This design was run with a modified .lib file in place of the original IHP SG13G2 PDK's. Gate delays, capacitances and power were changed (see the excerpt below), so these are not the results of the original IHP SG13G2. The PDK's .lef, .gds and wire RC files are unchanged.

--- config.mk ---
export PLATFORM = ihp-sg13g2
export DESIGN_NAME = bldc_commutator
export DESIGN_NICKNAME = d
export VERILOG_FILES = /design/src/rtl/bldc_pkg.sv /design/src/rtl/hall_period_timer.sv /design/src/rtl/bldc_commutator.sv
export SDC_FILE = /design/constraint.sdc
export NUM_CORES = 1
export LEC_CHECK = 0
export ABC_AREA = 0
export BUFFER_PORTS_ARGS = -buffer_cell sg13g2_buf_2
export CAP_MARGIN = 20
export CORE_MARGIN = 17
export CORE_UTILIZATION = 55
export CTS_BUF_LIST = sg13g2_buf_16
export CTS_CLUSTER_SIZE = 8
export DETAILED_ROUTE_END_ITERATION = 16
export LIB_FILES = /design/modified/sg13g2_stdcell_typ_1p20V_25C.lib
export PLACE_DENSITY = 0.76
export RECOVER_POWER = 100
export SETUP_SLACK_MARGIN = 0.02
export SKIP_CTS_REPAIR_TIMING = 1
export SLEW_MARGIN = 20
export SYNTH_ARGS = -nofsm -noshare
export SYNTH_HDL_FRONTEND = slang
export SYNTH_SLANG_ARGS = --single-unit
--- constraint.sdc ---
create_clock -name clk -period 3.95 [get_ports clk]
set_input_delay 0.395 -clock clk [delete_from_list [all_inputs] [get_ports clk]]
set_output_delay 0.395 -clock clk [all_outputs]
set_load 0.05 [all_outputs]
--- src/rtl/bldc_pkg.sv ---
// Shared definitions for the BLDC commutator: sector codes, FSM states,
// hall decoding and the six-step commutation table.
package bldc_pkg;

    localparam logic [2:0] SEC_A = 3'd0;
    localparam logic [2:0] SEC_B = 3'd1;
    localparam logic [2:0] SEC_C = 3'd2;
    localparam logic [2:0] SEC_D = 3'd3;
    localparam logic [2:0] SEC_E = 3'd4;
    localparam logic [2:0] SEC_F = 3'd5;

    localparam logic [2:0] PH_A = 3'b001;
    localparam logic [2:0] PH_B = 3'b010;
    localparam logic [2:0] PH_C = 3'b100;

    typedef enum logic [1:0] {
        ST_OFF   = 2'd0,
        ST_DEAD  = 2'd1,
        ST_DRIVE = 2'd2
    } state_t;

    // Returns {valid, sector}; 000 and 111 are not legal hall codes.
    function automatic logic [3:0] hall_decode(input logic [2:0] hall);
        logic [3:0] r;
        r = 4'b0000;
        case (hall)
            3'b101:  r = {1'b1, SEC_A};
            3'b100:  r = {1'b1, SEC_B};
            3'b110:  r = {1'b1, SEC_C};
            3'b010:  r = {1'b1, SEC_D};
            3'b011:  r = {1'b1, SEC_E};
            3'b001:  r = {1'b1, SEC_F};
            default: r = 4'b0000;
        endcase
        return r;
    endfunction

    // Returns {hi[2:0], lo[2:0]}, each one-hot over {C,B,A}.
    function automatic logic [5:0] comm_pattern(input logic [2:0] sec, input logic dir);
        logic [5:0] p;
        p = 6'b0;
        case (sec)
            SEC_A:   p = dir ? {PH_C, PH_B} : {PH_B, PH_C};
            SEC_B:   p = dir ? {PH_A, PH_B} : {PH_B, PH_A};
            SEC_C:   p = dir ? {PH_A, PH_C} : {PH_C, PH_A};
            SEC_D:   p = dir ? {PH_B, PH_C} : {PH_C, PH_B};
            SEC_E:   p = dir ? {PH_B, PH_A} : {PH_A, PH_B};
            SEC_F:   p = dir ? {PH_C, PH_A} : {PH_A, PH_C};
            default: p = 6'b0;
        endcase
        return p;
    endfunction

    function automatic logic [2:0] next_sector(input logic [2:0] sec);
        return (sec == SEC_F) ? SEC_A : sec + 3'd1;
    endfunction

    function automatic logic sector_adjacent(input logic [2:0] a, input logic [2:0] b);
        return (b == next_sector(a)) || (a == next_sector(b));
    endfunction

endpackage

--- src/rtl/hall_period_timer.sv ---
// Measures cycles between valid sector changes and flags a stalled rotor
// when no change arrives within HALL_TIMEOUT cycles.
module hall_period_timer #(
    parameter int HALL_TIMEOUT = 16_000_000,
    parameter int PERIOD_W     = 24
) (
    input  logic                clk,
    input  logic                reset_n,
    input  logic                change,
    input  logic                suppress,
    output logic [PERIOD_W-1:0] hall_period,
    output logic                period_valid,
    output logic                stalled
);

    localparam int CW = $clog2(HALL_TIMEOUT + 2);

    logic [CW-1:0]       count_q, count_d;
    logic [PERIOD_W-1:0] period_q, period_d;
    logic                valid_q, valid_d;
    logic                stalled_q, stalled_d;

    // The first change after a stall only restarts measurement: its interval is meaningless.
    always_comb begin
        count_d   = count_q;
        period_d  = period_q;
        valid_d   = 1'b0;
        stalled_d = stalled_q;
        if (change) begin
            count_d = '0;
            if (stalled_q) begin
                stalled_d = 1'b0;
            end else if (!suppress) begin
                period_d = PERIOD_W'(count_q + CW'(1));
                valid_d  = 1'b1;
            end
        end else if (count_q == CW'(HALL_TIMEOUT)) begin
            stalled_d = 1'b1;
            period_d  = '0;
        end else begin
            count_d = count_q + CW'(1);
        end
    end

    always_ff @(posedge clk or negedge reset_n) begin
        if (!reset_n) begin
            count_q   <= '0;
            period_q  <= '0;
            valid_q   <= 1'b0;
            stalled_q <= 1'b1;
        end else begin
            count_q   <= count_d;
            period_q  <= period_d;
            valid_q   <= valid_d;
            stalled_q <= stalled_d;
        end
    end

    assign hall_period  = period_q;
    assign period_valid = valid_q;
    assign stalled      = stalled_q;

endmodule

--- src/rtl/bldc_commutator.sv ---
// Hall-based six-step commutator with dead time, PWM gating and speed supervision.
// Define BLDC_COMMUTATOR_SKIP_DETECT_EN to add the err_count hall-error/skip counter.
module bldc_commutator
    import bldc_pkg::*;
#(
    parameter int DEADTIME_CYCLES = 1024,
    parameter int HALL_TIMEOUT    = 16_000_000,
    parameter int PERIOD_W        = 24
) (
    input  logic                clk,
    input  logic                reset_n,
    input  logic [2:0]          hall,
    input  logic                dir,
    input  logic                enable,
    input  logic                fault_n,
    input  logic                pwm_in,
    output logic [2:0]          inh,
    output logic [2:0]          inl,
    output logic [2:0]          sector,
    output logic                hall_error,
    output logic [PERIOD_W-1:0] hall_period,
    output logic                period_valid,
`ifdef BLDC_COMMUTATOR_SKIP_DETECT_EN
    output logic [7:0]          err_count,
`endif
    output logic                stalled
);

    localparam logic [15:0] DT_LOAD = 16'(DEADTIME_CYCLES - 1);

    logic       hall_valid;
    logic [2:0] dec_sector;
    logic       sector_change;
    logic       skip;

    logic [2:0]  sector_q, sector_d;
    logic        hall_error_q, hall_error_d;
    state_t      state_q, state_d;
    logic [15:0] dead_q, dead_d;
    logic [5:0]  pend_q, pend_d;
    logic [2:0]  gate_h_q, gate_h_d;
    logic [2:0]  inl_q, inl_d;
    logic [5:0]  target;
    logic        kill;

    assign {hall_valid, dec_sector} = hall_decode(hall);
    assign sector_change = hall_valid && (dec_sector != sector_q);

`ifdef BLDC_COMMUTATOR_SKIP_DETECT_EN
    assign skip = sector_change && !sector_adjacent(sector_q, dec_sector);
`else
    assign skip = 1'b0;
`endif

    always_comb begin
        sector_d     = hall_valid ? dec_sector : sector_q;
        hall_error_d = !hall_valid;
    end

    // pend_q remembers the pattern the dead-time run is protecting, so a late change restarts it.
    always_comb begin
        target   = comm_pattern(sector_q, dir);
        kill     = !enable || !fault_n || hall_error_q;
        state_d  = state_q;
        dead_d   = dead_q;
        pend_d   = pend_q;
        gate_h_d = gate_h_q;
        inl_d    = inl_q;
        if (kill) begin
            state_d  = ST_OFF;
            gate_h_d = '0;
            inl_d    = '0;
        end else begin
            case (state_q)
                ST_OFF: begin
                    state_d  = ST_DEAD;
                    dead_d   = DT_LOAD;
                    pend_d   = target;
                    gate_h_d = '0;
                    inl_d    = '0;
                end
                ST_DEAD: begin
                    gate_h_d = '0;
                    inl_d    = '0;
                    if (target != pend_q) begin
                        dead_d = DT_LOAD;
                        pend_d = target;
                    end else if (dead_q == 16'd0) begin
                        state_d           = ST_DRIVE;
                        {gate_h_d, inl_d} = target;
                    end else begin
                        dead_d = dead_q - 16'd1;
                    end
                end
                ST_DRIVE: begin
                    if (target != {gate_h_q, inl_q}) begin
                        state_d  = ST_DEAD;
                        dead_d   = DT_LOAD;
                        pend_d   = target;
                        gate_h_d = '0;
                        inl_d    = '0;
                    end
                end
                default: begin
                    state_d  = ST_OFF;
                    gate_h_d = '0;
                    inl_d    = '0;
                end
            endcase
        end
    end

    always_ff @(posedge clk or negedge reset_n) begin
        if (!reset_n) begin
            sector_q     <= SEC_A;
            hall_error_q <= 1'b0;
            state_q      <= ST_OFF;
            dead_q       <= '0;
            pend_q       <= '0;
            gate_h_q     <= '0;
            inl_q        <= '0;
        end else begin
            sector_q     <= sector_d;
            hall_error_q <= hall_error_d;
            state_q      <= state_d;
            dead_q       <= dead_d;
            pend_q       <= pend_d;
            gate_h_q     <= gate_h_d;
            inl_q        <= inl_d;
        end
    end

`ifdef BLDC_COMMUTATOR_SKIP_DETECT_EN
    logic [7:0] err_count_q, err_count_d;

    always_comb begin
        err_count_d = err_count_q;
        if (((!hall_valid && !hall_error_q) || skip) && (err_count_q != 8'hFF)) begin
            err_count_d = err_count_q + 8'd1;
        end
    end

    always_ff @(posedge clk or negedge reset_n) begin
        if (!reset_n) begin
            err_count_q <= '0;
        end else begin
            err_count_q <= err_count_d;
        end
    end

    assign err_count = err_count_q;
`endif

    hall_period_timer #(
        .HALL_TIMEOUT (HALL_TIMEOUT),
        .PERIOD_W     (PERIOD_W)
    ) u_timer (
        .clk          (clk),
        .reset_n      (reset_n),
        .change       (sector_change),
        .suppress     (skip),
        .hall_period  (hall_period),
        .period_valid (period_valid),
        .stalled      (stalled)
    );

    assign inh        = gate_h_q & {3{pwm_in}};
    assign inl        = inl_q;
    assign sector     = sector_q;
    assign hall_error = hall_error_q;

endmodule

--- ihp-sg13g2_excerpts/config.mk ---
# Some lines of ihp-sg13g2/config.mk
# The design's config.mk overrides what is set with ?=.
export DONT_USE_CELLS += \
sg13g2_lgcp_1 \
sg13g2_sighold \
sg13g2_slgcp_1 \
sg13g2_dfrbp_2
export IO_PLACER_V ?= Metal2
export IO_PLACER_H ?= Metal3
export MIN_ROUTING_LAYER    ?= Metal2
export MAX_ROUTING_LAYER    ?= Metal5
--- ihp-sg13g2_excerpts/tech.lef ---
# Some lines of ihp-sg13g2/lef/sg13g2_tech.lef
LAYER Metal2
  TYPE ROUTING ;
  DIRECTION VERTICAL ;
  PITCH 0.48 ;
  WIDTH 0.20 ;
END Metal2
LAYER Metal3
  TYPE ROUTING ;
  DIRECTION HORIZONTAL ;
  PITCH 0.42 ;
  WIDTH 0.20 ;
END Metal3
LAYER Metal4
  TYPE ROUTING ;
  DIRECTION VERTICAL ;
  PITCH 0.48 ;
  WIDTH 0.20 ;
END Metal4
LAYER Metal5
  TYPE ROUTING ;
  DIRECTION HORIZONTAL ;
  PITCH 0.42 ;
  WIDTH 0.20 ;
END Metal5
# Some lines of ihp-sg13g2/lef/sg13g2_stdcell.lef
SITE CoreSite
  CLASS CORE ;
  SIZE 0.48 BY 3.78 ;
END CoreSite
--- ihp-sg13g2_excerpts/setRC.tcl ---
# Some lines of ihp-sg13g2/setRC.tcl
# kohm/um and pF/um, for estimates until the routed wires are extracted.
set_layer_rc -layer Metal2 -resistance 2.53519E-03 -capacitance 1.69121E-04
set_layer_rc -layer Metal3 -resistance 1.54329E-03 -capacitance 1.82832E-04
set_layer_rc -layer Metal4 -resistance 6.31424E-04 -capacitance 1.66454E-04
set_layer_rc -layer Metal5 -resistance 6.84051E-04 -capacitance 8.57431E-05
set_wire_rc -signal -resistance 2.07259E-03 -capacitance 1.73072E-04
set_wire_rc -clock -resistance 2.48603E-03 -capacitance 1.44812E-04
--- ihp-sg13g2_excerpts/modified/cells.lib ---
/* modified .lib (not the original values) */
/* Excerpt of the modified library that the flow read. Cells: for some kinds of gate, the type with
   the most instances after synthesis (run 1). It also covers part of the worst setup path after
   synthesis (run 1). Some of that path's arcs have their delay table, with only the index points
   near the path's slews and loads. Of an arc's conditions, only those that set its delay on the
   path are kept. The other tables are samples, cut to their first index points. Everything else is
   left out. */
/* /design/modified/sg13g2_stdcell_typ_1p20V_25C.lib (modified) */
library (sg13g2_stdcell_typ_1p20V_25C) {
  delay_model : table_lookup;
  capacitive_load_unit (1,pf);
  leakage_power_unit : "1pW";
  time_unit : "1ns";
  voltage_unit : "1V";
  nom_voltage : 1.2;
  power_lut_template (POWER_7x7ds1) {
    variable_1 : input_transition_time;
    variable_2 : total_output_net_capacitance;
  }
  lu_table_template (TIMING_DELAY_7x7ds1) {
    variable_1 : input_net_transition;
    variable_2 : total_output_net_capacitance;
  }
  power_lut_template (passive_POWER_7x1ds1) {
    variable_1 : input_transition_time;
  }
  cell (sg13g2_a21oi_1) {
    area : 9.072;
    cell_leakage_power : 123.635;
    pin (Y) {
      direction : "output";
      function : "!((A1*A2)+B1)";
    }
    pin (A1) {
      direction : "input";
      capacitance : 0.00268239;
    }
    pin (A2) {
      direction : "input";
      capacitance : 0.00271405;
    }
    pin (B1) {
      direction : "input";
      capacitance : 0.00256168;
    }
  }
  cell (sg13g2_a221oi_1) {
    area : 14.5152;
    pin (Y) {
      direction : "output";
      function : "!((A1*A2)+(B1*B2)+C1)";
      timing () {
        related_pin : "A1";
        timing_sense : negative_unate;
        timing_type : combinational;
        when : "(A2 * B1 * !B2 * !C1)";
        cell_rise (TIMING_DELAY_7x7ds1) {
          index_1 ("0.0186, 0.0966");
          index_2 ("0.001, 0.0234");
          values ( \
            "0.151642, 0.436437", \
            "0.191895, 0.479676" \
          );
        }
      }
    }
    pin (A1) {
      direction : "input";
      capacitance : 0.00264023;
    }
    pin (A2) {
      direction : "input";
      capacitance : 0.0026722;
    }
    pin (B1) {
      direction : "input";
      capacitance : 0.00260283;
    }
    pin (B2) {
      direction : "input";
      capacitance : 0.00268833;
    }
    pin (C1) {
      direction : "input";
      capacitance : 0.00254175;
    }
  }
  cell (sg13g2_and2_1) {
    area : 9.072;
    cell_leakage_power : 126.601;
    pin (X) {
      direction : "output";
      function : "(A*B)";
      timing () {
        related_pin : "A";
        timing_sense : positive_unate;
        timing_type : combinational;
        cell_rise (TIMING_DELAY_7x7ds1) {
          index_1 ("0.0186, 0.0966, 0.174");
          index_2 ("0.001, 0.0234");
          values ( \
            "0.0702754, 0.143187", \
            "0.104396, 0.17834", \
            "0.126788, 0.201607" \
          );
        }
      }
    }
    pin (A) {
      direction : "input";
      capacitance : 0.00282224;
    }
    pin (B) {
      direction : "input";
      capacitance : 0.00281509;
    }
  }
  cell (sg13g2_buf_2) {
    area : 9.072;
    cell_leakage_power : 108.927;
    pin (X) {
      direction : "output";
      function : "A";
    }
    pin (A) {
      direction : "input";
      capacitance : 0.00327407;
    }
  }
  cell (sg13g2_buf_8) {
    area : 23.5872;
    pin (X) {
      direction : "output";
      function : "A";
      timing () {
        related_pin : "A";
        timing_sense : positive_unate;
        timing_type : combinational;
        cell_fall (TIMING_DELAY_7x7ds1) {
          index_1 ("0.174, 0.3294, 0.6408");
          index_2 ("0.001, 0.1872");
          values ( \
            "0.139929, 0.217116", \
            "0.179955, 0.262616", \
            "0.234769, 0.32803" \
          );
        }
      }
    }
    pin (A) {
      direction : "input";
      capacitance : 0.0107072;
    }
  }
  cell (sg13g2_dfrbpq_1) {
    area : 48.9888;
    cell_leakage_power : 469.675;
    pin (Q) {
      direction : "output";
      function : "IQ";
      timing () {
        related_pin : "CLK";
        timing_sense : non_unate;
        timing_type : rising_edge;
        cell_fall (TIMING_DELAY_7x7ds1) {
          index_1 ("0.0186, 0.0966");
          index_2 ("0.0234, 0.039, 0.0648");
          values ( \
            "0.2844, 0.331474, 0.409168", \
            "0.33572, 0.38298, 0.460633" \
          );
        }
      }
    }
    pin (CLK) {
      direction : "input";
      capacitance : 0.00304665;
      internal_power () {
        rise_power (passive_POWER_7x1ds1) {
          index_1 ("0.0186, 0.0966");
          values ( \
            "0.00706995, 0.00682272" \
          );
        }
      }
    }
    pin (D) {
      direction : "input";
      capacitance : 0.00156158;
    }
    pin (RESET_B) {
      direction : "input";
      capacitance : 0.00559533;
    }
    ff (IQ,IQN) {
      clear : "RESET_B'";
      clocked_on : "CLK";
      next_state : "D";
    }
  }
  cell (sg13g2_inv_1) {
    area : 5.4432;
    cell_leakage_power : 51.6626;
    pin (Y) {
      direction : "output";
      function : "!(A)";
      timing () {
        related_pin : "A";
        timing_sense : negative_unate;
        timing_type : combinational;
        cell_rise (TIMING_DELAY_7x7ds1) {
          index_1 ("0.0186, 0.0966, 0.174");
          index_2 ("0.001, 0.0234, 0.039");
          values ( \
            "0.0296132, 0.122252, 0.184517", \
            "0.0573601, 0.183426, 0.248172", \
            "0.0712214, 0.231883, 0.304181" \
          );
        }
      }
    }
    pin (A) {
      direction : "input";
      capacitance : 0.00283878;
    }
  }
  cell (sg13g2_mux2_1) {
    area : 18.144;
    cell_leakage_power : 179.827;
    pin (X) {
      direction : "output";
      function : "(!S*A0)+(S*A1)";
      timing () {
        related_pin : "S";
        timing_sense : negative_unate;
        timing_type : combinational;
        when : "(A0 * !A1)";
        cell_fall (TIMING_DELAY_7x7ds1) {
          index_1 ("0.0966, 0.174, 0.3294");
          index_2 ("0.001, 0.0234, 0.039");
          values ( \
            "0.240789, 0.333196, 0.383944", \
            "0.270572, 0.362814, 0.413771", \
            "0.313295, 0.405668, 0.456485" \
          );
        }
      }
    }
    pin (A0) {
      direction : "input";
      capacitance : 0.00328105;
    }
    pin (A1) {
      direction : "input";
      capacitance : 0.00340384;
    }
    pin (S) {
      direction : "input";
      capacitance : 0.00595937;
    }
  }
  cell (sg13g2_nand3_1) {
    area : 9.072;
    cell_leakage_power : 102.878;
    pin (Y) {
      direction : "output";
      function : "!(A*B*C)";
      timing () {
        related_pin : "A";
        timing_sense : negative_unate;
        timing_type : combinational;
        cell_rise (TIMING_DELAY_7x7ds1) {
          index_1 ("0.0186, 0.0966");
          index_2 ("0.001, 0.0234, 0.039");
          values ( \
            "0.0315109, 0.109946, 0.16313", \
            "0.0606319, 0.162813, 0.217706" \
          );
        }
      }
    }
    pin (A) {
      direction : "input";
      capacitance : 0.0025342;
    }
    pin (B) {
      direction : "input";
      capacitance : 0.00264835;
    }
    pin (C) {
      direction : "input";
      capacitance : 0.00262167;
    }
  }
  cell (sg13g2_nor2_1) {
    area : 7.2576;
    cell_leakage_power : 101.167;
    pin (Y) {
      direction : "output";
      function : "!(A+B)";
      timing () {
        related_pin : "A";
        timing_sense : negative_unate;
        timing_type : combinational;
        cell_rise (TIMING_DELAY_7x7ds1) {
          index_1 ("0.0186, 0.0966");
          index_2 ("0.001, 0.0234");
          values ( \
            "0.0541128, 0.223063", \
            "0.0846377, 0.263212" \
          );
        }
      }
      internal_power () {
        related_pin : "B";
        rise_power (POWER_7x7ds1) {
          index_1 ("0.0186, 0.0966");
          index_2 ("0.001, 0.0234");
          values ( \
            "0.00180351, 0.00214083", \
            "0.00173615, 0.00193633" \
          );
        }
      }
    }
    pin (A) {
      direction : "input";
      capacitance : 0.00307109;
    }
    pin (B) {
      direction : "input";
      capacitance : 0.00294825;
    }
  }
  cell (sg13g2_o21ai_1) {
    area : 9.072;
    cell_leakage_power : 135.505;
    pin (Y) {
      direction : "output";
      function : "!((A1+A2)*B1)";
      timing () {
        related_pin : "A2";
        timing_sense : negative_unate;
        timing_type : combinational;
        cell_fall (TIMING_DELAY_7x7ds1) {
          index_1 ("0.0186, 0.0966");
          index_2 ("0.001, 0.0234");
          values ( \
            "0.0365698, 0.124316", \
            "0.058186, 0.156929" \
          );
        }
      }
      internal_power () {
        related_pin : "B1";
        rise_power (POWER_7x7ds1) {
          index_1 ("0.0186, 0.0966, 0.174");
          index_2 ("0.001, 0.0234");
          values ( \
            "0.00136365, 0.00177718", \
            "0.00124016, 0.00158713", \
            "0.00135955, 0.00147065" \
          );
        }
      }
    }
    pin (A1) {
      direction : "input";
      capacitance : 0.00330412;
    }
    pin (A2) {
      direction : "input";
      capacitance : 0.00327379;
    }
    pin (B1) {
      direction : "input";
      capacitance : 0.00314544;
    }
  }
  cell (sg13g2_or2_1) {
    area : 9.072;
    cell_leakage_power : 105.703;
    pin (X) {
      direction : "output";
      function : "(A+B)";
    }
    pin (A) {
      direction : "input";
      capacitance : 0.00261688;
    }
    pin (B) {
      direction : "input";
      capacitance : 0.00243495;
    }
  }
  cell (sg13g2_or3_1) {
    area : 12.7008;
    pin (X) {
      direction : "output";
      function : "(A+B+C)";
      timing () {
        related_pin : "C";
        timing_sense : positive_unate;
        timing_type : combinational;
        cell_rise (TIMING_DELAY_7x7ds1) {
          index_1 ("0.0966, 0.174, 0.3294");
          index_2 ("0.001, 0.0234, 0.039");
          values ( \
            "0.0796766, 0.137314, 0.174674", \
            "0.0992612, 0.157918, 0.195478", \
            "0.126834, 0.188503, 0.225533" \
          );
        }
      }
    }
    pin (A) {
      direction : "input";
      capacitance : 0.00274988;
    }
    pin (B) {
      direction : "input";
      capacitance : 0.00267929;
    }
    pin (C) {
      direction : "input";
      capacitance : 0.00254726;
    }
  }
  cell (sg13g2_xnor2_1) {
    area : 14.5152;
    cell_leakage_power : 163.604;
    pin (Y) {
      direction : "output";
      function : "!(A^B)";
      timing () {
        related_pin : "A";
        timing_sense : non_unate;
        timing_type : combinational;
        cell_rise (TIMING_DELAY_7x7ds1) {
          index_1 ("0.0186, 0.0966, 0.174");
          index_2 ("0.001, 0.0234");
          values ( \
            "0.0658193, 0.225562", \
            "0.0991447, 0.264485", \
            "0.119847, 0.298104" \
          );
        }
      }
    }
    pin (A) {
      direction : "input";
      capacitance : 0.0053407;
    }
    pin (B) {
      direction : "input";
      capacitance : 0.00483389;
    }
  }
}
(results with the modified .lib)
**Yosys cells after proc, flatten, opt, wreduce, memory -nomap -nowiden**

Index checks and enable logic that the tools add are counted.

- Output and inout bits: 36
- Bits in registers: 84
- Logic and storage cells: 93
- Input bits: 9

- Reduce and logical (&&, ||, !) cells: 15
- Eq/ne operators: 25
- Multiplexer cells: 38
- $add $sub $neg: 2
- Bitwise gates (word level): 2

Operator list:

| kind | number |
|---|---|
| $mux W24 | 5 |
| $mux W16 | 3 |
| $pmux W16 S3 | 1 |
| $mux W6 | 6 |
| $pmux W6 S6 | 1 |
| $add A24 B1 Y24 const B | 1 |
| $eq A24 B24 Y1 const B | 1 |
| $pmux W4 S6 | 1 |
| $mux W3 | 7 |
| $pmux W6 S3 | 1 |
| $logic_not A16 Y1 | 1 |
| $sub A16 B1 Y16 const B | 1 |
| $eq A3 B3 Y1 const B | 5 |
| $eq A3 B2 Y1 const B | 4 |
| $ne A3 B3 Y1 const B | 4 |
| $ne A6 B6 Y1 | 2 |
| $pmux W3 S2 | 2 |
| $mux W5 | 2 |
| $mux W2 | 4 |
| $ne A2 B2 Y1 const B | 4 |
| $reduce_and A4 Y1 | 2 |
| $eq A3 B1 Y1 const B | 2 |
| $pmux W2 S3 | 1 |
| $mux W1 | 4 |
| other kinds (14) | 17 |

**Logic depth before layout (Yosys ltp)**

Gate-level depths: netlist (run 1).

- Depth after elaboration: 6
- Mapped depth: 12

**Cells and area by module**

A second synthesis (run 1) with hierarchy kept.

- Cells, all modules: 552
- Area total of the unflattened synthesis: 8716.0 µm²

By module, submodules not included:

| module | instances | sequential area each (µm²) | cells an instance | area each (µm²) |
|---|---|---|---|---|
| bldc_commutator | 1 | 1665.6 | 342 | 4706.2 |
| hall_period_timer | 1 | 2449.4 | 210 | 4009.8 |

**Worst setup path before layout (run 1)**

Ideal clock, no wire load.

- Kind: reg-to-reg
- From: reg sector_q[2] (netlist: sector[2])
- To: reg pend_q[5]
- Stages on the path, launching flop included: 11
- Setup slack: 1768 ps
- Arrival: 2010 ps
- Library setup time: 173 ps
- Period minus slack after synthesis: 2182 ps
- Cells stage by stage: dfrbpq_1 -> buf_8 -> nor2_1 -> mux2_1 -> a221oi_1 -> or3_1 -> buf_2 -> o21ai_1 -> buf_2 -> nor2_2 -> mux2_1

- Word-level cells in the longest chain between the ends: 5
- Elaborated cells between the ends (all ways): 15
- Those cells by class: eq/ne (9); mux (4); reduce/logical (2)

Ends and longest elaborated chain:

| element | RTL line | source |
|---|---|---|
| start, declared | bldc_commutator.sv:36 | `logic [2:0] sector_q, sector_d;` |
| start signal, assigned | bldc_commutator.sv:123 | `sector_q <= sector_d;` |
| $eq A3 B3 Y1 (tied with other cells) | bldc_pkg.sv:42 | `case (sec)` |
| $pmux W6 S6 * | bldc_pkg.sv:42 |  |
| $ne A6 B6 Y1, on equally long branches | bldc_commutator.sv:85, bldc_commutator.sv:96 |  |
| $ne A2 B2 Y1 (no source line) | n/a |  |
| $reduce_and A4 Y1 (no source line) | n/a |  |
| end signal, assigned | bldc_commutator.sv:127 | `pend_q <= pend_d;` |
| end, declared | bldc_commutator.sv:40 | `logic [5:0] pend_q, pend_d;` |

Mark *: on every way between the ends. The rest lies on a longest branch, timed or not. The select of a mux whose other input is x is not followed.
A chain may end at the register's enable or synchronous reset.

**Final worst setup path (run 1)**

- From: reg sector_q[1] (netlist: sector[1])
- To: reg pend_q[3]

The elaborated chain is that of the path after synthesis.

**The excerpt's cells in the synthesized netlist (run 1)**

Cells by type:

| library cell | number | area (µm²) |
|---|---|---|
| dfrbpq_1 | 84 | 4115.1 |
| nor2_1 | 63 | 457.2 |
| o21ai_1 | 59 | 535.2 |
| nand3_1 | 45 | 408.2 |
| inv_1 | 32 | 174.2 |
| buf_2 | 22 | 199.6 |
| a21oi_1 | 17 | 154.2 |
| xnor2_1 | 15 | 217.7 |
| and2_1 | 13 | 117.9 |
| mux2_1 | 12 | 217.7 |
| or2_1 | 9 | 81.6 |
| a221oi_1 | 8 | 116.1 |
| buf_8 | 3 | 70.8 |
| or3_1 | 3 | 38.1 |
| types not in the excerpt (23) | 193 | 2091.4 |
| all cells | 578 | 8995.2 |

**Slew, load and delay along the worst setup path after synthesis (run 1)**

Ideal clock, no wire load.

- Kind: reg-to-reg
- Launch clock arrival: 0.0000 ns

Arc by arc:

| library cell | arc | transitions | slew at the input (ns) | fanout | output load (pF) | arc delay (ns) | arrival at the output (ns) |
|---|---|---|---|---|---|---|---|
| dfrbpq_1 | CLK -> Q | rise -> fall | 0.0000 | 2 | 0.0605 | 0.3840 | 0.3840 |
| buf_8 | A -> X | fall -> fall | 0.2574 | 8 | 0.0297 | 0.1738 | 0.5578 |
| nor2_1 | A -> Y | fall -> rise | 0.0411 | 2 | 0.0088 | 0.1224 | 0.6802 |
| mux2_1 | S -> X | rise -> fall | 0.1685 | 1 | 0.0027 | 0.2753 | 0.9555 |
| a221oi_1 | A1 -> Y | fall -> rise | 0.0490 | 3 | 0.0082 | 0.2597 | 1.2152 |
| or3_1 | C -> X | rise -> rise | 0.2441 | 1 | 0.0033 | 0.1180 | 1.3331 |
| buf_2 | A -> X | rise -> rise | 0.0286 | 5 | 0.0153 | 0.0927 | 1.4258 |
| o21ai_1 | A2 -> Y | rise -> fall | 0.0482 | 1 | 0.0032 | 0.0539 | 1.4797 |
| buf_2 | A -> X | fall -> fall | 0.0668 | 5 | 0.0178 | 0.1191 | 1.5988 |
| nor2_2 | B -> Y | fall -> rise | 0.0463 | 4 | 0.0241 | 0.1462 | 1.7449 |
| mux2_1 | S -> X | rise -> fall | 0.1522 | 1 | 0.0016 | 0.2646 | 2.0095 |

- Arrival: 2.0095 ns
- Data required time: 3.7773 ns
- Setup slack: 1.7678 ns

(results with the modified .lib)
==> impl_metrics.env, run 1 <==
export IMPL_drc=0
export IMPL_clk_pin_slew_ns=0.03
export IMPL_cpLargestDelayFamily="simple AND/OR/NAND/NOR gates"
export IMPL_overflow=0
export IMPL_timing_hold_ws_ns=0.376
export IMPL_grt_usage=0.0859
export IMPL_synth_seq_area_share=0.457
export IMPL_die_h_um=162
export IMPL_start_util=0.567
export IMPL_p_comb_frac=0.109
export IMPL_crit_slowest_cell="nor2_1"
export IMPL_yosysTopAreaCell="dfrbpq_1"
export IMPL_synthesis_nets=587
export IMPL_yosys_warnings=1
export IMPL_synth_ff_type="dfrbpq_1"
export IMPL_nets=659
export IMPL_wire_per_inst_um=24.2
export IMPL_firstDrtPassIters=7
export IMPL_fin_tns_setup_ns=0
export IMPL_synth_top_area_frac=0.457
export IMPL_clkPwrFrac=0.478
export IMPL_synth_common_cells="dfrbpq_1 (84), nor2_1 (63), o21ai_1 (59)"
export IMPL_synth_area_top_cells="dfrbpq_1 (46%), o21ai_1 (6.0%), nor2_1 (5.1%)"
export IMPL_ant_nets=0
export IMPL_routed_via_density=6.59
export IMPL_crit_type="register to register"
export IMPL_drv_fanout=1
export IMPL_rows=33
export IMPL_power_density_nw_per_um2=187
export IMPL_p_total_mw=1.87
export IMPL_worstSetupEndpointType="register"
export IMPL_drt_metal2_wl_um=8620
export IMPL_cts_tree="done"
export IMPL_yosysMostFrequentCell="dfrbpq_1"
export IMPL_fin_area_sq_um=10000
export IMPL_diodes=0
export IMPL_p_sw_uw=481
export IMPL_yosys_register_bits=84
export IMPL_grt_max_degree=17
export IMPL_critPathBufInv=4
export IMPL_outcome="finished, violations left"
export IMPL_die_area_sq_um=26200
export IMPL_switching_share=0.257
export IMPL_p_leak_nw=343
export IMPL_root_buffer="buf_16"
export IMPL_hold_viol=0
export IMPL_fin_crit_sh=0.731
export IMPL_syn_area_per_cell_sq_um=15.6
export IMPL_drtIter0Drc=408
export IMPL_drv_cap=0
export IMPL_coreArea_sq_um=15900
export IMPL_hp_class="register to register"
export IMPL_critPathMaxFanout=8
export IMPL_period_minus_slack_ns=2.89
export IMPL_htree_num_levels=4
export IMPL_nFillCells=841
export IMPL_placed_cell_area_sq_um=9320
export IMPL_final_max_slew_violation_count=0
export IMPL_die_w_um=162
export IMPL_syn_inst=578
export IMPL_finalSetupViolCount=0
export IMPL_cp_common_cell="buf_1"
export IMPL_cts_buffers=17
export IMPL_skew_ns=0.0270
export IMPL_wl_metal3_um=6650
export IMPL_clkSinkCount=84
export IMPL_ctsLongestPathBuffers=2
export IMPL_startpoint_type="register"
export IMPL_drive_above_1_share=0.0409
export IMPL_tap_cells=0
export IMPL_grt_pass1_vias=4264
export IMPL_syn_to_final_growth_pct=11.7
export IMPL_synth_cell_types=37
export IMPL_rsz0062_at_grt="no"
export IMPL_gp_congestion=0.458
export IMPL_internal_power_mw=1.39
export IMPL_portBuffers=44
export IMPL_required_ns=4.04
export IMPL_cpPeakStageDelay_ns=0.35
export IMPL_grt_pass1_wl_um=26500
export IMPL_vias=4352
export IMPL_num_io_pins=45
export IMPL_hpwl_um=12300
export IMPL_path_cells="buf_1 > buf_1 > buf_1 > inv_1 > nor2_1 > a22oi_1 > nand2_1 > o21ai_1 > nor2_1 > mux2_1"
export IMPL_finalWirelength_um=16000
export IMPL_ir_drop_mv=2.77
export IMPL_max_slew_margin_rel=0.647
export IMPL_worst_pin_slew_ns=0.885
export IMPL_synth_area_sq_um=9000
export IMPL_grt_antenna_before_repair=0
export IMPL_pwr_share_seq=0.414
export IMPL_insertion_delay_ns=0.28
export IMPL_crit_arrival_ns=2.97
export IMPL_metal4_length_um=692
export IMPL_final_core_util=0.633
export IMPL_max_freq_ghz=0.346
export IMPL_violations="fanout limit"
[registers in the layout, indices dropped and copies added (netlist names)]
name,count
inl,3
u_timer.hall_period,24
pend_q,6
gate_h_q,3
sector,3
hall_error,1
u_timer.period_valid,1
u_timer.stalled,1
state_q,2
u_timer.count_q,24
dead_q,16
[power groups by stage]
stage	clock network (mW)	registers [mW]	logic (mW)
final	0.895	0.775	0.204
after global routing	0.944	0.779	0.228
after CTS	0.907	0.775	0.206
after detailed placement	0	0.782	0.203
after global placement	0	0.780	0.199
after floorplan	0	0.795	0.132
[final cells by class]
type                    count  area, sq um  area share
clock inverters            12         65.3     0.00650
flip-flops and latches     84         4120       0.410
inverters                  33          185      0.0184
multi-input cells         418         4200       0.418
clock buffers              17          771      0.0768
repair buffers             96          706      0.0703
[cells by family (layout without fill, tap and decap cells)]
group                     Yosys count  count (layout)  synth area share
and+or+nand+nor                   265             265             0.276
AOI/OAI and AO/OA                 116             116             0.131
muxes                              12              12            0.0242
xor gates and xnor gates           25              25            0.0403
DFF                                84              84             0.457
buffers and inverters              76             158            0.0708
[per-layer routing]
metal	track usage	share of wire	vias to the layer above
Metal5	0	0	-
Metal4	0.000349	0.043	0
Metal3	0.127	0.42	147
Metal2	0.228	0.54	1970
Metal1	-	-	2235
[tightest hold or removal path, stage by stage (launching register included)]
cell and delay, ns:
dfrbpq_1 0.24, nand3_1 0.05, o21ai_1 0.04
[path summary, 6_finish.rpt]
check	slack (ns)	cells past startpoint	startpoint	end
setup / recovery	1.06	10	sector[1]$_DFFE_PN0P_	pend_q[3]$_DFFE_PN0P_
hold / removal	0.38	2	u_timer.hall_period[9]$_DFFE_PN0P_	u_timer.hall_period[9]$_DFFE_PN0P_
setup reg to reg	1.06	10	sector[1]$_DFFE_PN0P_	pend_q[3]$_DFFE_PN0P_
hold reg to reg	0.38	2	u_timer.hall_period[9]$_DFFE_PN0P_	u_timer.hall_period[9]$_DFFE_PN0P_
max in group asynchronous	2.50	4	reset_n	u_timer.hall_period[1]$_DFFE_PN0P_
min in group asynchronous	0.53	1	reset_n	dead_q[10]$_DFFE_PN0P_
[cell usage in the layout (no fill, tap or decap), types with 17 or more instances in the layout]
cell type  synthesis  layout
a21oi_1           17      17
buf_1             11      91
buf_16             0      17
dfrbpq_1          84      84
inv_1             32      44
nand2_1           25      28
nand3_1           45      45
nor2_1            63      64
nor4_1            16      17
o21ai_1           59      59
[stage by stage]
stage	setup WS, ns	std cells
floorplan	1.77	578
global placement	1.36	631
detailed placement	1.31	631
CTS	1.31	660
global route	0.745	660
finish	1.06	660
Power figures use the tool's default switching activity.
==> run 2, diff against run 1 <==
--- a/config.mk
+++ b/config.mk
@@ -9,12 +9,12 @@
 export BUFFER_PORTS_ARGS = -buffer_cell sg13g2_buf_2
 export CAP_MARGIN = 20
 export CORE_MARGIN = 17
-export CORE_UTILIZATION = 55
+export CORE_UTILIZATION = 54
 export CTS_BUF_LIST = sg13g2_buf_16
 export CTS_CLUSTER_SIZE = 8
 export DETAILED_ROUTE_END_ITERATION = 16
 export LIB_FILES = /design/modified/sg13g2_stdcell_typ_1p20V_25C.lib
-export PLACE_DENSITY = 0.76
+export PLACE_DENSITY = 0.78
 export RECOVER_POWER = 100
 export SETUP_SLACK_MARGIN = 0.02
 export SKIP_CTS_REPAIR_TIMING = 1
==> constraint.sdc (replaced) <==
create_clock -name clk -period 2.3 [get_ports clk]
set_input_delay 0.23 -clock clk [delete_from_list [all_inputs] [get_ports clk]]
set_output_delay 0.23 -clock clk [all_outputs]
set_load 0.05 [all_outputs]
(results with the modified .lib)
==> run 2 against run 1 <==
- the flow still finishes with violations (fanout limit)
- critical path depth is the same
- largest power group unchanged
- critical path type unchanged
- final cell count grew 3.3%
- sequential cell count is the same
- non-clock buffer count grew 22
- design area grew 2.2%
- via count grew 4.2%
- highest routed layer unchanged
- sequential power grew 72%
- sequential share of layout area shrank 0.84 points
==> impl_metrics.env, run 2 (synthesis gave the netlist of run 1 again) <==
export IMPL_firstDrtPassIters=5
export IMPL_cts_tree="done"
export IMPL_die_w_um=163
export IMPL_fin_crit_sh=0.932
export IMPL_fin_tns_setup_ns=0
export IMPL_grt_pass1_vias=4440
export IMPL_crit_type="register to register"
export IMPL_final_cell_mix="buf_1 (108), dfrbpq_1 (82), nor2_1 (63), o21ai_1 (59), nand3_1 (45)"
export IMPL_syn_to_final_growth_pct=14.1
export IMPL_wire_per_inst_um=24.5
export IMPL_skew_ns=0.0177
export IMPL_ir_drop_mv=4.41
export IMPL_rsz0062_at_grt="no"
export IMPL_drt_metal2_wl_um=8920
export IMPL_p_leak_nw=348
export IMPL_drv_cap=0
export IMPL_cts_buffers=17
export IMPL_violations="fanout limit"
export IMPL_drv_fanout=1
export IMPL_startpoint_type="register"
export IMPL_finalWirelength_um=16700
export IMPL_coreArea_sq_um=16000
export IMPL_nFillCells=809
export IMPL_worstHoldStart="hall[1]"
export IMPL_nets=681
export IMPL_metal4_length_um=833
export IMPL_final_common_cell="buf_1"
export IMPL_clk_pin_slew_ns=0.03
export IMPL_final_core_util=0.640
export IMPL_outcome="finished, violations left"
export IMPL_max_freq_ghz=0.467
export IMPL_worstHoldPathCells=3
export IMPL_die_area_sq_um=26600
export IMPL_drtIter0Drc=354
export IMPL_ant_nets=0
export IMPL_timing_hold_ws_ns=0.212
export IMPL_num_io_pins=45
export IMPL_p_total_mw=3.25
export IMPL_r2r_end="dead_q[3]$_DFFE_PN0P_"
export IMPL_final_max_slew_violation_count=0
export IMPL_drive_above_1_share=0.0587
export IMPL_grt_usage=0.0871
export IMPL_htree_num_levels=4
export IMPL_tap_cells=0
export IMPL_grt_max_degree=17
export IMPL_max_slew_margin_rel=0.839
export IMPL_critPathMaxFanout=7
export IMPL_worstSetupEndpointType="register"
export IMPL_wl_metal3_um=6980
export IMPL_hold_viol=0
export IMPL_top_layer="Metal4"
export IMPL_power_density_nw_per_um2=317
export IMPL_finalSetupViolCount=0
export IMPL_gp_congestion=0.452
export IMPL_portBuffers=44
export IMPL_routed_via_density=6.65
export IMPL_required_ns=2.39
export IMPL_die_h_um=163
export IMPL_ctsLongestPathBuffers=2
export IMPL_hp_class="input port to register"
export IMPL_clkSinkCount=84
export IMPL_ff2ff_path_depth=10
export IMPL_hpwl_um=12400
export IMPL_crit_arrival_ns=2.24
export IMPL_grt_antenna_before_repair=0
export IMPL_start_util=0.561
export IMPL_diodes=0
export IMPL_period_minus_slack_ns=2.14
export IMPL_rows=33
export IMPL_root_buffer="buf_16"
export IMPL_drc=0
export IMPL_worst_pin_slew_ns=0.404
export IMPL_hold_end="hall_error$_DFF_PN0_"
export IMPL_overflow=0
export IMPL_insertion_delay_ns=0.27
export IMPL_timing_rr_start="sector[2]$_DFFE_PN0P_"
export IMPL_vias=4536
export IMPL_grt_pass1_wl_um=27100
export IMPL_rrSetupSlack_ns=0.16
==> run 2: cell count changes in the layout (fill, tap and decap cells not counted), moves of 2 or more <==
cell and change:
buf_2 +3, nor3_2 +2, dfrbpq_2 +2, nand2_1 -2
buf_1 +17, nor3_1 -2, nand2_2 +2, buf_4 +2
dfrbpq_1 -2
==> run 2: worst max-delay path: stages, from the launching register on <==
cell	delay, ns
dfrbpq_2	0.30
buf_1	0.16
buf_1	0.17
nor2_1	0.11
a22oi_1	0.19
o21ai_1	0.11
a21oi_1	0.12
and4_1	0.31
buf_1	0.20
nand3b_1	0.13
a21o_1	0.15
==> run 2: power by group <==
part           internal [mW]  switching (mW)
logic                  0.108           0.259
clock network           1.00           0.551
registers               1.29          0.0366
total                   2.40           0.847
==> run 2: area by class of cell <==
class,count,area (sq um),area share
timing repair buffer,118,885,0.0863
sequential,84,4120,0.401
multi-input combinational,418,4240,0.413
inverter,33,185,0.0180
clock buffer,17,771,0.0751
clock inverter,12,65.3,0.00636
==> run 2: metrics by stage <==
step | setup slack [ns] | area [sq um] | std cells
2_1_floorplan | 0.118 | 9000 | 578
3_3_place_gp | 0.173 | 9470 | 650
3_5_place_dp | 0.0995 | 9470 | 650
4_1_cts | 0.0749 | 10300 | 679
5_1_grt | 0.0109 | 10300 | 682
6_report | 0.157 | 10300 | 682
==> run 2: worst max path at each step <==
stage	start	to	cells past startpoint
after CTS	sector[1]$_DFFE_PN0P_	gate_h_q[2]$_DFFE_PN0P_	9
after global routing	sector[1]$_DFFE_PN0P_	inl[0]$_DFFE_PN0P_	10
after global placement	sector[2]$_DFFE_PN0P_	dead_q[5]$_DFFE_PN0P_	9
final	sector[2]$_DFFE_PN0P_	dead_q[3]$_DFFE_PN0P_	10
after floorplan	sector[2]$_DFFE_PN0P_	pend_q[5]$_DFFE_PN0P_	10
after detailed placement	sector[1]$_DFFE_PN0P_	gate_h_q[2]$_DFFE_PN0P_	9
==> run 2: metal layers <==
layer,vias up,track usage
Metal4,0,0.000344
Metal2,2099,0.232
Metal5,-,0
Metal3,163,0.128
Metal1,2274,-
